[src/rtl/sc_shift_arbiter.sv]
// sc_shift_arbiter: shares the single player shift-register datapath between the
// JUG1 and JUG2 controllers. Each requester owns a one-entry pending slot; one
// command is granted at a time, followed by a hold-off of HOLDOFF_CYCLES cycles.
// Optional feature: define SC_SHIFT_ARBITER_ROUNDROBIN_EN for round-robin tie
// breaking. Without it, requester 0 always wins ties (fixed priority).
module sc_shift_arbiter #(
    parameter int unsigned HOLDOFF_CYCLES = 4
) (
    input  logic       SC_STATEMACHINE_JUG1_CLOCK_50,
    input  logic       SC_STATEMACHINE_JUG1_RESET_InHigh,
    input  logic [1:0] SC_SHIFT_ARBITER_req0_shiftselection_In,
    input  logic       SC_SHIFT_ARBITER_req0_clear_InLow,
    input  logic [1:0] SC_SHIFT_ARBITER_req1_shiftselection_In,
    input  logic       SC_SHIFT_ARBITER_req1_clear_InLow,
    output logic [1:0] SC_SHIFT_ARBITER_shiftselection_Out,
    output logic       SC_SHIFT_ARBITER_clear_OutLow,
    output logic       SC_SHIFT_ARBITER_grant0_Out,
    output logic       SC_SHIFT_ARBITER_grant1_Out,
    output logic       SC_SHIFT_ARBITER_busy_Out,
    output logic       SC_SHIFT_ARBITER_overflow_Out
);

    localparam int unsigned SEL_W  = 2;
    localparam int unsigned CNT_W  = 8;
    localparam int unsigned NUM_RQ = 2;

    localparam logic [SEL_W-1:0] SEL_LEFT  = 2'b01;
    localparam logic [SEL_W-1:0] SEL_RIGHT = 2'b10;
    localparam logic [SEL_W-1:0] SEL_HOLD  = 2'b11;

    typedef enum logic [1:0] {
        ST_IDLE   = 2'd0,
        ST_GRANT0 = 2'd1,
        ST_GRANT1 = 2'd2,
        ST_HOLD   = 2'd3
    } state_t;

    typedef enum logic [1:0] {
        CMD_LEFT  = 2'd0,
        CMD_RIGHT = 2'd1,
        CMD_CLEAR = 2'd2
    } cmd_t;

    logic clk;
    logic rst;

    assign clk = SC_STATEMACHINE_JUG1_CLOCK_50;
    assign rst = SC_STATEMACHINE_JUG1_RESET_InHigh;

    // Per-requester raw inputs gathered into arrays for the generate loop
    logic [SEL_W-1:0] sel_in   [NUM_RQ];
    logic             clr_n_in [NUM_RQ];

    assign sel_in[0]   = SC_SHIFT_ARBITER_req0_shiftselection_In;
    assign sel_in[1]   = SC_SHIFT_ARBITER_req1_shiftselection_In;
    assign clr_n_in[0] = SC_SHIFT_ARBITER_req0_clear_InLow;
    assign clr_n_in[1] = SC_SHIFT_ARBITER_req1_clear_InLow;

    // FSM and output register state
    state_t           state_q,  state_d;
    logic [CNT_W-1:0] cnt_q,    cnt_d;
    logic [SEL_W-1:0] sel_q,    sel_d;
    logic             clr_n_q,  clr_n_d;
    logic [1:0]       grant_q,  grant_d;
    logic             busy_q,   busy_d;
    logic             ovf_q,    ovf_d;

    // Pending slots and their interaction with the FSM
    logic [NUM_RQ-1:0] pend_vld_q;
    logic [NUM_RQ-1:0] pend_vld_d;
    cmd_t              pend_cmd_q [NUM_RQ];
    cmd_t              pend_cmd_d [NUM_RQ];
    logic [NUM_RQ-1:0] req_vld_c;
    cmd_t              req_cmd_c  [NUM_RQ];
    logic [NUM_RQ-1:0] take_c;
    logic [NUM_RQ-1:0] drop_c;
    logic              pick0_c;

    // Command to datapath shift selection; CLEAR holds the shift lines
    function automatic logic [SEL_W-1:0] cmd_to_sel(input cmd_t cmd);
        logic [SEL_W-1:0] sel;
        sel = SEL_HOLD;
        if (cmd == CMD_LEFT) begin
            sel = SEL_LEFT;
        end else if (cmd == CMD_RIGHT) begin
            sel = SEL_RIGHT;
        end
        return sel;
    endfunction

    for (genvar g = 0; g < NUM_RQ; g++) begin : g_req

        // Request decode: clear wins over a simultaneous shift
        always_comb begin
            req_vld_c[g] = 1'b0;
            req_cmd_c[g] = CMD_LEFT;
            if (!clr_n_in[g]) begin
                req_vld_c[g] = 1'b1;
                req_cmd_c[g] = CMD_CLEAR;
            end else if (sel_in[g] == SEL_LEFT) begin
                req_vld_c[g] = 1'b1;
                req_cmd_c[g] = CMD_LEFT;
            end else if (sel_in[g] == SEL_RIGHT) begin
                req_vld_c[g] = 1'b1;
                req_cmd_c[g] = CMD_RIGHT;
            end
        end

        // Slot update: granting frees the slot on the same edge a new request may refill it
        always_comb begin
            pend_vld_d[g] = pend_vld_q[g] & ~take_c[g];
            pend_cmd_d[g] = pend_cmd_q[g];
            drop_c[g]     = 1'b0;
            if (req_vld_c[g]) begin
                if (pend_vld_q[g] && !take_c[g]) begin
                    drop_c[g] = 1'b1;
                end else begin
                    pend_vld_d[g] = 1'b1;
                    pend_cmd_d[g] = req_cmd_c[g];
                end
            end
        end

        // Slot registers
        always_ff @(posedge clk or posedge rst) begin
            if (rst) begin
                pend_vld_q[g] <= 1'b0;
                pend_cmd_q[g] <= CMD_LEFT;
            end else begin
                pend_vld_q[g] <= pend_vld_d[g];
                pend_cmd_q[g] <= pend_cmd_d[g];
            end
        end

    end : g_req

`ifdef SC_SHIFT_ARBITER_ROUNDROBIN_EN
    // last_q = 1 means requester 1 was served last, so requester 0 wins the next tie
    logic last_q, last_d;

    // Tie break toward the requester not served last
    always_comb begin
        pick0_c = pend_vld_q[0] & (~pend_vld_q[1] | last_q);
    end

    // Last-served pointer follows every grant
    always_comb begin
        last_d = last_q;
        if (take_c[0]) begin
            last_d = 1'b0;
        end else if (take_c[1]) begin
            last_d = 1'b1;
        end
    end

    // Last-served pointer register
    always_ff @(posedge clk or posedge rst) begin
        if (rst) begin
            last_q <= 1'b1;
        end else begin
            last_q <= last_d;
        end
    end
`else
    // Fixed priority: requester 0 wins whenever it has a pending command
    always_comb begin
        pick0_c = pend_vld_q[0];
    end
`endif

    // Next-state and registered-output decode
    always_comb begin
        state_d = state_q;
        cnt_d   = cnt_q;
        take_c  = '0;
        sel_d   = SEL_HOLD;
        clr_n_d = 1'b1;
        grant_d = 2'b00;
        case (state_q)
            ST_IDLE: begin
                if (pick0_c) begin
                    state_d = ST_GRANT0;
                    take_c  = 2'b01;
                    grant_d = 2'b01;
                    sel_d   = cmd_to_sel(pend_cmd_q[0]);
                    clr_n_d = (pend_cmd_q[0] != CMD_CLEAR);
                end else if (pend_vld_q[1]) begin
                    state_d = ST_GRANT1;
                    take_c  = 2'b10;
                    grant_d = 2'b10;
                    sel_d   = cmd_to_sel(pend_cmd_q[1]);
                    clr_n_d = (pend_cmd_q[1] != CMD_CLEAR);
                end
            end
            ST_GRANT0, ST_GRANT1: begin
                if (HOLDOFF_CYCLES == 0) begin
                    state_d = ST_IDLE;
                end else begin
                    state_d = ST_HOLD;
                    cnt_d   = CNT_W'(HOLDOFF_CYCLES - 1);
                end
            end
            ST_HOLD: begin
                if (cnt_q == '0) begin
                    state_d = ST_IDLE;
                end else begin
                    cnt_d = cnt_q - CNT_W'(1);
                end
            end
            default: begin
                state_d = ST_IDLE;
            end
        endcase
        busy_d = (state_d != ST_IDLE);
        ovf_d  = |drop_c;
    end

    // State, hold-off counter and output registers
    always_ff @(posedge clk or posedge rst) begin
        if (rst) begin
            state_q <= ST_IDLE;
            cnt_q   <= '0;
            sel_q   <= SEL_HOLD;
            clr_n_q <= 1'b1;
            grant_q <= 2'b00;
            busy_q  <= 1'b0;
            ovf_q   <= 1'b0;
        end else begin
            state_q <= state_d;
            cnt_q   <= cnt_d;
            sel_q   <= sel_d;
            clr_n_q <= clr_n_d;
            grant_q <= grant_d;
            busy_q  <= busy_d;
            ovf_q   <= ovf_d;
        end
    end

    assign SC_SHIFT_ARBITER_shiftselection_Out = sel_q;
    assign SC_SHIFT_ARBITER_clear_OutLow       = clr_n_q;
    assign SC_SHIFT_ARBITER_grant0_Out         = grant_q[0];
    assign SC_SHIFT_ARBITER_grant1_Out         = grant_q[1];
    assign SC_SHIFT_ARBITER_busy_Out           = busy_q;
    assign SC_SHIFT_ARBITER_overflow_Out       = ovf_q;

endmodule : sc_shift_arbiter

[config.mk]
export PLATFORM = ihp-sg13g2
export DESIGN_NAME = sc_shift_arbiter
export DESIGN_NICKNAME = d
export VERILOG_FILES = /design/src/rtl/sc_shift_arbiter.sv
export SDC_FILE = /design/constraint.sdc
export NUM_CORES = 1
export LEC_CHECK = 0
export BUFFER_PORTS_ARGS = -buffer_cell sg13g2_buf_2
export CELL_PAD_IN_SITES_DETAIL_PLACEMENT = 0
export CELL_PAD_IN_SITES_GLOBAL_PLACEMENT = 1
export CORE_UTILIZATION = 45
export DETAILED_ROUTE_END_ITERATION = 6
export GPL_TIMING_DRIVEN = 0
export PLACE_DENSITY = 0.88
export SYNTH_ARGS = -nofsm -noshare
export SYNTH_HDL_FRONTEND = slang
export SYNTH_SLANG_ARGS = --single-unit
[constraint.sdc]
create_clock -name SC_STATEMACHINE_JUG1_CLOCK_50 -period 1.25 [get_ports SC_STATEMACHINE_JUG1_CLOCK_50]
set_input_delay 0.0625 -clock SC_STATEMACHINE_JUG1_CLOCK_50 [delete_from_list [all_inputs] [get_ports SC_STATEMACHINE_JUG1_CLOCK_50]]
set_output_delay 0.0625 -clock SC_STATEMACHINE_JUG1_CLOCK_50 [all_outputs]
set_load 0.02 [all_outputs]
# --- Word-level counts from Yosys, hierarchy flattened ---
# Index checks and enable logic that the tools add are counted.
word_totals:
  regBits: 23
  inputBits: 8
  output_inout_bits: 7
  elab_cells: 84
classes:
  addsub: 1
  eq_ne: 12
  mux: 39
  bitwise_logic: 6
  n_reduce_logical: 15
ops:
  columns: ["cell", "n"]
  rows:
  - ["2-bit two-way mux", 13]
  - ["1-bit two-way mux", 23]
  - ["8-bit one-hot mux with 2 select lines", 1]
  - ["2-bit by 1-bit == test with 1-bit output (second input constant)", 5]
  - ["2-bit == test (second input constant)", 4]
  - ["8-bit zero test", 1]
  - ["8-bit two-way mux", 1]
  - ["8-bit by 1-bit subtractor with 8-bit output (second input constant)", 1]
  - ["2-bit zero test", 3]
  - ["2-bit inequality test (second input constant)", 3]
  - ["2-bit one-hot mux with 3 select lines", 1]
  - ["2-bit AND reduction", 3]
  - ["1-bit inverter", 4]
  - ["2-bit nonzero test", 2]
  - ["2-bit OR reduction", 2]
  - ["1-bit bitwise AND", 2]
  - ["1-bit logical AND", 2]
  - ["1-bit zero test", 2]

# --- Depth between registers and ports, before layout ---
# Gate-level depths: netlist of run 1.
logic_depth:
  depth_word: 8
  mapped_depth: 5
  depth_no_buf: 4

# --- Worst setup path before layout of run 1 ---
# OpenSTA, ideal clock, no wires.
synth_path:
  path_kind: "register to register"
  startpoint: "reg cnt_q[0]"
  endpoint: "reg cnt_q[0]"
  arrival_ns: 0.781
  setup_slack_ns: 0.352
  stages_incl_launch_ff: 6
  n_path_buf: 1
  path_cell_list: "dfrbpq_1 > nor4_2 > and3_1 > buf_8 > o21ai_1 > nor2b_1"
synth_between:
  elab_chain_cells: 3
synth_rtl:
  columns: ["element", "line_no", "source"]
  rows:
  - ["start, declared", "61", "logic [CNT_W-1:0] cnt_q, cnt_d;"]
  - ["start signal, assigned", "230", "cnt_q <= cnt_d;"]
  - ["8-bit by 1-bit subtractor with 8-bit output / 8-bit zero test (equally long branches)", "207, 204", null]
  - ["8-bit two-way mux / 2-bit inequality test (equally long branches)", null, null]
  - ["8-bit one-hot mux with 2 select lines / 2-bit AND reduction (equally long branches)", null, null]
# Parallel ways exist; a longest one is shown, timed or not. The select of a mux whose other input is x is not followed.
# A chain may end at the register's enable or synchronous reset.

# --- Worst setup path after layout of run 1 ---
# Ends and elaborated chain as after synthesis.

==> flow_summary.ini, run 1 <==
[min_path]
whs_path_depth = 4
worstHoldStart = SC_SHIFT_ARBITER_req1_shiftselection_In[0]
hold_end = pend_cmd_q[0]
hp-class = input port to register

[job]
cap_violations = 0

[clock_tree]
clock-sinks = 23
htree_levels = 2
cts_root_buf = buf_2
cts_made_buffers = 5
insertion_delay_ps = 200
clk_pin_slew_ps = 70
cts_resized = 0
clock_path_buffers = 2
cts_tree = built

[timing]
tightest_slew_ps = 301.6
drv_fanout = 0
finalHoldViolCount = 0
fin_setup_tns_ps = 0
maxSlewHeadroom_pct = 87.97
min_period_ps = 1019
fin_crit_sh_pct = 81.56
worst_hold_slack_ps = 130.2
fmax_mhz = 980.9
slew_violations = 0
rsz0062_at_grt = no
setup_violations = 0
finClkSkew_ps = 11.48

[detailed_routing]
drcViolationCount = 0
antenna_left = 0
vias_per_cell = 5.966
wl_per_cell_um = 21.08
num_vias = 865
dr.pass1.iters = 4
drt_iter0_markers = 66
totalWireLength_um = 3057

[global_routing]
grt_pass1_vias = 890
use_metal3_pct = 6.954
antenna_found_initial = 0
grt-ovfl-total = 0
grt_max_degree = 9
busiest_layer = Metal2
grt_util_metal4_pct = 0.1409
track_usage_pct = 4.608
metal2_usage_pct = 12.07
grt_pass1_wl_um = 5198

[placed_design]
gp_routability_congestion = 0.4918
dpl.hpwl_um = 2282
port_buffers = 14
placed_cell_area_um2 = 2172

[logic_synthesis]
syn_inst = 118
syn_area_um2 = 2009
yosys.area.top_type_share_pct = 56.10
syn_nets = 126
ys_types = 24
netlist_top_cells_area = dfrbpq_1, o21ai_1, nand2b_1, nand2_1, inv_1
synth-seq-cells = 23
yosysWarnings = 1
synth_top_area_cell = dfrbpq_1
avgSynthCellArea_um2 = 17.02
ys_seq_area_share_pct = 56.10
synth-main-ff-cell = dfrbpq_1

[power_and_ir_drop]
p_sw_share_pct = 24.95
p_int_mw = 1.487
power_frac_comb_pct = 26.5
ir_drop_uv = 6653
p_leak_nw = 137.3
powerDensity_nw_per_um2 = 878.7
switchingPower_mw = 0.4944
p_seq_share_pct = 61.7
p_clk_share_pct = 11.8

[layout]
num_antenna_cells = 0
fin_area_um2 = 2255
final_core_util_pct = 52.98
nets = 154
drive_gt1_share_pct = 15.86
area_delta_synth_final_pct = 12.29
fill_cells = 234

[floorplanning]
taps = 0
die_x_um = 101.8
pin_count = 15
die_height_um = 101.8
fp-row-count = 17
core_um2 = 4257
die_area_um2 = 10370
initial_core_util_pct = 47.19

[setup_path]
cp_max_fo = 7
arrival_ps = 1100
critPathCaptureType = register
r2r_end = cnt_q[0]
startpoint_type = register
ff2ff_setup_slack_ps = 230
cp-startpoint = cnt_q[0]
worstRegToRegCells = 5
worst_ep_required_time_ps = 1340
path_class = register to register
r2r_start = cnt_q[0]

[status]
outcome = finished clean
cell usage in the layout, fill, tap and decap left out, types with 2 or more instances in the layout:
cell type and count:
buf_1 6, and2_1 4, a21oi_1 5, a21o_1 3, a22oi_1 6, buf_2 19
nor3_1 2, nor2_1 6, buf_8 2, o21ai_1 17, dlygate4sd3_1 2, dfrbpq_1 23
or2_1 2, xnor2_1 2, nor2b_1 3, nand2_1 11, inv_1 14, nand2b_1 10
worst max path at each step:
stage | endpoint | slack (ps)
2_1_floorplan | cnt_q[0] | 350
3_3_place_gp | cnt_q[0] | 260
3_5_place_dp | cnt_q[0] | 260
4_1_cts | cnt_q[0] | 240
5_1_grt | cnt_q[0] | 170
6_report | cnt_q[0] | 230
what timing repair did:
item / in CTS / in global routing
setup buffers: 0 / 0
hold endpoints to repair: 1 / 1
hold buffers: 1 / 1
setup endpoints to repair: 0 / 0
metal layers:
layer / up-vias / wire, µm / share of wire [%]
Metal5: - / 0 / 0
Metal4: 0 / 85 / 2.8
Metal3: 23 / 1329 / 43
Metal2: 375 / 1642 / 54
Metal1: 467 / - / -
critical path, stage by stage (launching register included):
cell      delay [ps]
dfrbpq_1         230
nor4_2           270
and3_1           200
buf_8             90
o21ai_1           50
nor2b_1           80
per-stage QoR:
stage | power, mW | instances | worst slack (ps)
finish | 1.982 | 145 | 230.6
global placement | 1.731 | 132 | 262.2
global route | 2.092 | 145 | 172.0
floorplan | 1.634 | 118 | 351.5
CTS | 1.992 | 144 | 242.9
detailed placement | 1.762 | 137 | 256.9
Yosys cell counts, drive strengths merged, types with 2 or more instances:
cell type  instances
a21o               3
a21oi              5
a22oi              6
and2               4
buf                3
dfrbpq            23
inv               13
nand2             11
nand2b            10
nor2               6
nor2b              3
nor3               3
nor4               2
o21ai             17
or2                2
xnor2              2
kinds of logic after synthesis:
kind of cell    Yosys count  share of synthesized area (%)
compound gates           31                          15.08
xor+xnor                  2                          1.446
buf+inv                  16                          6.234
flops                    23                          56.10
simple gates             46                          21.14
registers in the layout, indices dropped and copies added, names as in the netlist:
signal                               cells
SC_SHIFT_ARBITER_overflow_Out            1
cnt_q                                    8
pick0_c                                  1
grant_q                                  2
pend_vld_q                               1
pend_cmd_q                               4
state_q                                  2
SC_SHIFT_ARBITER_clear_OutLow            1
SC_SHIFT_ARBITER_busy_Out                1
SC_SHIFT_ARBITER_shiftselection_Out      2
cell type report:
| cell class | instances | area, µm² | share of cell area, % |
|---|---|---|---|
| clock buffers | 5 | 45.36 | 2.011 |
| plain buffers | 3 | 54.43 | 2.414 |
| multi-input cells | 79 | 756.6 | 33.55 |
| repair buffers | 21 | 196.0 | 8.689 |
| inverters | 13 | 70.76 | 3.138 |
| clock inverters | 1 | 5.443 | 0.2414 |
| flip-flops and latches | 23 | 1127 | 49.96 |
power groups by stage:
stage / combinational (mW) / sequential (mW) / clock [mW]
after floorplan: 0.402 / 1.23 / 0
final: 0.526 / 1.22 / 0.234
after detailed placement: 0.521 / 1.24 / 0
after CTS: 0.524 / 1.22 / 0.246
after global placement: 0.492 / 1.24 / 0
after global routing: 0.587 / 1.23 / 0.272
Power figures use the tool's default switching activity.
==> inputs of run 2 (changes only) <==
--- a/config.mk
+++ b/config.mk
@@ -5,13 +5,14 @@
 export SDC_FILE = /design/constraint.sdc
 export NUM_CORES = 1
 export LEC_CHECK = 0
+export ABC_AREA = 1
 export BUFFER_PORTS_ARGS = -buffer_cell sg13g2_buf_2
 export CELL_PAD_IN_SITES_DETAIL_PLACEMENT = 0
 export CELL_PAD_IN_SITES_GLOBAL_PLACEMENT = 1
-export CORE_UTILIZATION = 45
+export CORE_UTILIZATION = 40
 export DETAILED_ROUTE_END_ITERATION = 6
 export GPL_TIMING_DRIVEN = 0
-export PLACE_DENSITY = 0.88
+export PLACE_DENSITY = 0.84
 export SYNTH_ARGS = -nofsm -noshare
 export SYNTH_HDL_FRONTEND = slang
 export SYNTH_SLANG_ARGS = --single-unit
==> constraint.sdc (replaced) <==
create_clock -name SC_STATEMACHINE_JUG1_CLOCK_50 -period 0.9 [get_ports SC_STATEMACHINE_JUG1_CLOCK_50]
set_input_delay 0.045 -clock SC_STATEMACHINE_JUG1_CLOCK_50 [delete_from_list [all_inputs] [get_ports SC_STATEMACHINE_JUG1_CLOCK_50]]
set_output_delay 0.045 -clock SC_STATEMACHINE_JUG1_CLOCK_50 [all_outputs]
set_load 0.02 [all_outputs]
==> flow_summary.ini, run 2 <==
[clock_tree]
clk_pin_slew_ps = 40
insertion_delay_ps = 190
clock_path_buffers = 2
htree_levels = 2
cts_root_buf = buf_4
cts_made_buffers = 5
clock-sinks = 23
cts_tree = built

[layout]
multi_input_area_um2 = 762.0
largest_register_ffs = 8
drive_gt1_share_pct = 25.14
regArea_um2 = 1132
num_antenna_cells = 0
regMostFlops = cnt_q
fill_cells = 272
final_common_cell = buf_1
area_delta_synth_final_pct = 24.41
top_regs = cnt_q x8, pend_cmd_q x4
fin_area_um2 = 2478
nets = 186
layout_common_cells = buf_1, nand2_1, dfrbpq_1, inv_1

[logic_synthesis]
synth_top_area_cell = dfrbpq_1
avgSynthCellArea_um2 = 15.32
synth-main-ff-cell = dfrbpq_1
synth.most_common_cell = nand2_1
syn_area_um2 = 1992
ys_seq_area_share_pct = 56.56
synth-seq-cells = 23
netlist_top_cells_area = dfrbpq_1, nand2_1, nand3_1, inv_1, o21ai_1
yosys.area.top_type_share_pct = 56.56
syn_inst = 130
ys_types = 19
syn_nets = 138
yosysWarnings = 1
ys_top_cells_by_count = nand2_1, dfrbpq_1, inv_1

[timing]
setup_violations = 12
worst_hold_slack_ps = 16.06
maxSlewHeadroom_pct = 91.00
drv_fanout = 0
fmax_mhz = 986.8
finalHoldViolCount = 0
rsz0062_at_grt = yes
tightest_slew_ps = 225.8
finClkSkew_ps = 2.436
setup_ws_ps = -113.3
fin_crit_sh_pct = 112.6
slew_violations = 0
min_period_ps = 1013

[setup_path]
cp_max_fo = 8
startpoint_type = register
arrival_ps = 1090
path_class = register to register
critPathCaptureType = register
worst_ep_required_time_ps = 970

[global_routing]
track_usage_pct = 4.140
antenna_found_initial = 0
grt_pass1_wl_um = 4939
grt_pass1_vias = 879
grt-ovfl-total = 0
grt_max_degree = 9

[placed_design]
placed_cell_area_um2 = 2152
place_ws_ps = -253.8
port_buffers = 14
dpl.hpwl_um = 2154
gp_routability_congestion = 0.4891

[floorplanning]
pin_count = 15
die_height_um = 105.6
die_area_um2 = 11150
taps = 0
initial_core_util_pct = 41.78
die_x_um = 105.6
fp-row-count = 18
core_um2 = 4768

[status]
outcome = finished with violations
failed_checks = negative setup slack

[detailed_routing]
dr.pass1.iters = 4
num_vias = 941
drcViolationCount = 0
wl_per_cell_um = 18.03
antenna_left = 0
totalWireLength_um = 3227
vias_per_cell = 5.257
drt_iter0_markers = 85

[min_path]
hp-class = input port to register

[power_and_ir_drop]
power.total_mw = 3.025
ir_drop_uv = 9843
p_leak_nw = 155.3
powerDensity_nw_per_um2 = 1220

[job]
cap_violations = 0
-- run 2: cell count changes in the layout (fill, tap and decap cells not counted), moves of 7 or more --
| cell | before | now |
|---|---|---|
| nand2b_1 | 10 | 3 |
| nand2_1 | 11 | 25 |
| nand3_1 | 1 | 15 |
| nor2_2 | 0 | 7 |
| o21ai_1 | 17 | 7 |
| buf_1 | 6 | 27 |
| nand2_2 | 0 | 8 |
-- run 2: routing by layer --
layer,track usage (%),up-vias,routed length [µm]
Metal3,5.497,27,1166
Metal2,11.91,391,1967
Metal5,0,-,0
Metal1,-,523,-
Metal4,0,0,92
-- run 2: path summary, 6_finish.rpt --
check | startpoint | end | slack (ps) | depth (start not counted)
setup reg to reg | cnt_q[0] | cnt_q[0] | -110 | 9
max in group asynchronous | SC_STATEMACHINE_JUG1_RESET_InHigh | grant_q[1] | 310 | 4
hold / removal | SC_SHIFT_ARBITER_req0_clear_InLow | pend_cmd_q[3] | 20 | 2
min in group asynchronous | SC_STATEMACHINE_JUG1_RESET_InHigh | pick0_c | 320 | 3
setup / recovery | cnt_q[0] | cnt_q[0] | -110 | 9
hold reg to reg | pend_cmd_q[1] | SC_SHIFT_ARBITER_shiftselection_Out[1] | 280 | 1
-- run 2: what timing repair did --
item,in CTS,in global routing
pin swaps,6,12
hold buffers,0,0
resized for setup,6,13
setup buffers,17,10
setup endpoints to repair,12,16
cloned,0,0
-- run 2: critical path, stage by stage, from the launching register on --
cell	delay, ps
dfrbpq_2	190
nor2_2	70
nand3_1	120
nor2_2	80
nand4_1	130
buf_4	120
buf_8	80
nand2_2	30
nand2_2	40
nand2_1	30
-- run 2: area by class of cell --
cell class / count / share of cell area, %
clock buffer: 7 / 3.514
timing repair buffer: 41 / 13.76
buffer: 1 / 0.5857
clock inverter: 1 / 0.2196
inverter: 23 / 5.490
multi-input combinational: 83 / 30.75
sequential: 23 / 45.68
-- run 2: cells by family after synthesis --
| logic type | after synthesis | share of synthesized area, % |
|---|---|---|
| AND/OR/NAND/NOR | 70 | 29.69 |
| buffers and inverters | 24 | 7.104 |
| AO/OA/AOI/OAI | 11 | 5.191 |
| XOR/XNOR | 2 | 1.457 |
| flip-flops | 23 | 56.56 |
-- run 2: stage by stage --
stage / util (%) / setup TNS, ps / instances
3_3_place_gp: 44.52 / -793.9 / 144
3_5_place_dp: 45.13 / -1916 / 148
2_1_floorplan: - / -49.98 / 130
6_report: 51.98 / -958.4 / 179
4_1_cts: 49.85 / -773.2 / 171
5_1_grt: 51.98 / -2190 / 179
-- run 2: report_power, final --
group	internal, mW	switching, mW
combinational	0.361	0.439
sequential	1.68	0.0993
clock	0.233	0.218
==> inputs of run 3 (changes only) <==
--- a/config.mk
+++ b/config.mk
@@ -12,7 +12,7 @@
 export CORE_UTILIZATION = 40
 export DETAILED_ROUTE_END_ITERATION = 6
 export GPL_TIMING_DRIVEN = 0
-export PLACE_DENSITY = 0.84
+export PLACE_DENSITY = 0.76
 export SYNTH_ARGS = -nofsm -noshare
 export SYNTH_HDL_FRONTEND = slang
 export SYNTH_SLANG_ARGS = --single-unit
==> flow_summary.ini, run 3 (synthesized netlist as in run 2, its figures left out) <==
[detailed_routing]
drt_iter0_markers = 53
vias_per_cell = 5.361
antenna_left = 0
wl_metal4_um = 120
wl_metal2_um = 1974
wl_metal3_um = 1493
num_vias = 965
wl_per_cell_um = 19.94
totalWireLength_um = 3589
dr.pass1.iters = 4
drcViolationCount = 0

[global_routing]
grt-ovfl-total = 0
antenna_found_initial = 0
grt_pass1_vias = 995
grt_pass1_wl_um = 5832
grt_max_degree = 9
track_usage_pct = 4.959

[setup_path]
cp_max_fo = 8
ff2ff_setup_slack_ps = -150
r2r_end = cnt_q[0]
r2r_start = cnt_q[1]
path_class = register to register
critPathCaptureType = register
worstRegToRegCells = 9
arrival_ps = 1140
cpMaxStageDelayCell = dfrbpq_2
worst_ep_required_time_ps = 980
worstPathCellList = nor2_2 -> nand3_1 -> nor2_2 -> nand4_1 -> buf_4 -> buf_16 -> nand2_2 -> nand2_2 -> nand2_2
startpoint_type = register
path_common_cell = nand2_2
critPathMaxStageDelay_ps = 190

[clock_tree]
clock-sinks = 23
cts_hold_repair.buffers = 0
clock_path_buffers = 2
cts_made_buffers = 5
cts_root_buf = buf_4
insertion_delay_ps = 190
cts_tree = built
htree_levels = 2
clk_pin_slew_ps = 50

[timing]
finClkSkew_ps = 7.284
setup_ws_ps = -153.7
fin_crit_sh_pct = 117.1
min_period_ps = 1054
fin_setup_tns_ps = -1299
finalHoldViolCount = 0
fmax_mhz = 949.0
rsz0062_at_grt = yes
tightest_slew_ps = 258.3
worst_hold_slack_ps = 6.561
drv_fanout = 0
maxSlewHeadroom_pct = 89.70
slew_violations = 0
setup_violations = 11

[placed_design]
placed_cell_area_um2 = 2159
port_buffers = 14
gp_routability_congestion = 0.4701
dpl.hpwl_um = 2237
place_ws_ps = -256.0

[layout]
layout_common_cells = buf_1, nand2_1, inv_1, dfrbpq_1
num_antenna_cells = 0
area_delta_synth_final_pct = 25.96
regMostFlops = cnt_q
final_common_cell = buf_1
nets = 187
fin_area_um2 = 2509
drive_gt1_share_pct = 26.11
largest_register_ffs = 8
top_regs = cnt_q x8, pend_cmd_q x4

[power_and_ir_drop]
powerDensity_nw_per_um2 = 1243
ir_drop_uv = 10400
p_leak_nw = 152.0
power.total_mw = 3.118

[floorplanning]
core_um2 = 4768
die_height_um = 105.6
taps = 0
die_x_um = 105.6
initial_core_util_pct = 41.78
pin_count = 15
die_area_um2 = 11150
fp-row-count = 18

[min_path]
whs_path_depth = 2
hp-class = input port to register
worstHoldStart = SC_SHIFT_ARBITER_req0_clear_InLow
hold_end = pend_cmd_q[3]

[status]
outcome = finished with violations
failed_checks = negative setup slack

[job]
cap_violations = 0
-- run 3: cell count changes in the layout (fill, tap and decap cells not counted), moves of 2 or more --
| cell | before | now |
|---|---|---|
| dfrbpq_1 | 20 | 18 |
| dfrbpq_2 | 3 | 5 |
| nand2_1 | 25 | 23 |
| nand2_2 | 8 | 10 |
| nor2_1 | 3 | 5 |
| nor2_2 | 7 | 5 |
-- run 3: report_power, final --
group / internal, mW / switching (mW) / total (mW)
Combinational: 0.400 / 0.460 / 0.860
Clock: 0.234 / 0.242 / 0.476
Sequential: 1.68 / 0.101 / 1.78
-- run 3: how the worst max path moves through the flow --
stage / cells past startpoint / end / slack, ps / from
after CTS: 9 / cnt_q[0] / -100 / cnt_q[0]
after global placement: 8 / cnt_q[0] / -110 / cnt_q[0]
after floorplan: 6 / SC_SHIFT_ARBITER_busy_Out / -30 / cnt_q[1]
final: 9 / cnt_q[0] / -150 / cnt_q[1]
after global routing: 8 / cnt_q[4] / -300 / cnt_q[2]
after detailed placement: 9 / cnt_q[0] / -260 / cnt_q[0]
-- run 3: per-layer routing --
layer	vias to the layer above	part of all wire [%]	GRT usage [%]
Metal4	0	3.3	0
Metal5	-	0	0
Metal1	522	-	-
Metal2	421	55	12.31
Metal3	22	42	8.046
-- run 3: critical path: cells and delay by family, from the launching register on --
family	cells	cell delay, ps
buffers and inverters	2	210
DFF	1	190
and+or+nand+nor	7	530
-- run 3: final cells by class --
cell class | instances | area, µm²
clock inverters | 1 | 5.443
plain buffers | 1 | 14.52
clock buffers | 7 | 87.09
multi-input cells | 83 | 760.2
flip-flops and latches | 23 | 1136
inverters | 23 | 136.1
repair buffers | 42 | 370.1
fillers | 284 | 2259
-- run 3: metrics by stage --
stage	instances	util (%)
floorplan	130	-
global placement	144	44.52
detailed placement	149	45.28
CTS	176	50.88
global route	180	52.63
finish	180	52.63
-- run 3: timing repair --
action | in CTS | in global routing
setup buffers | 22 | 14
resized for setup | 9 | 13
setup endpoints to repair | 12 | 17
pin swaps | 8 | 8
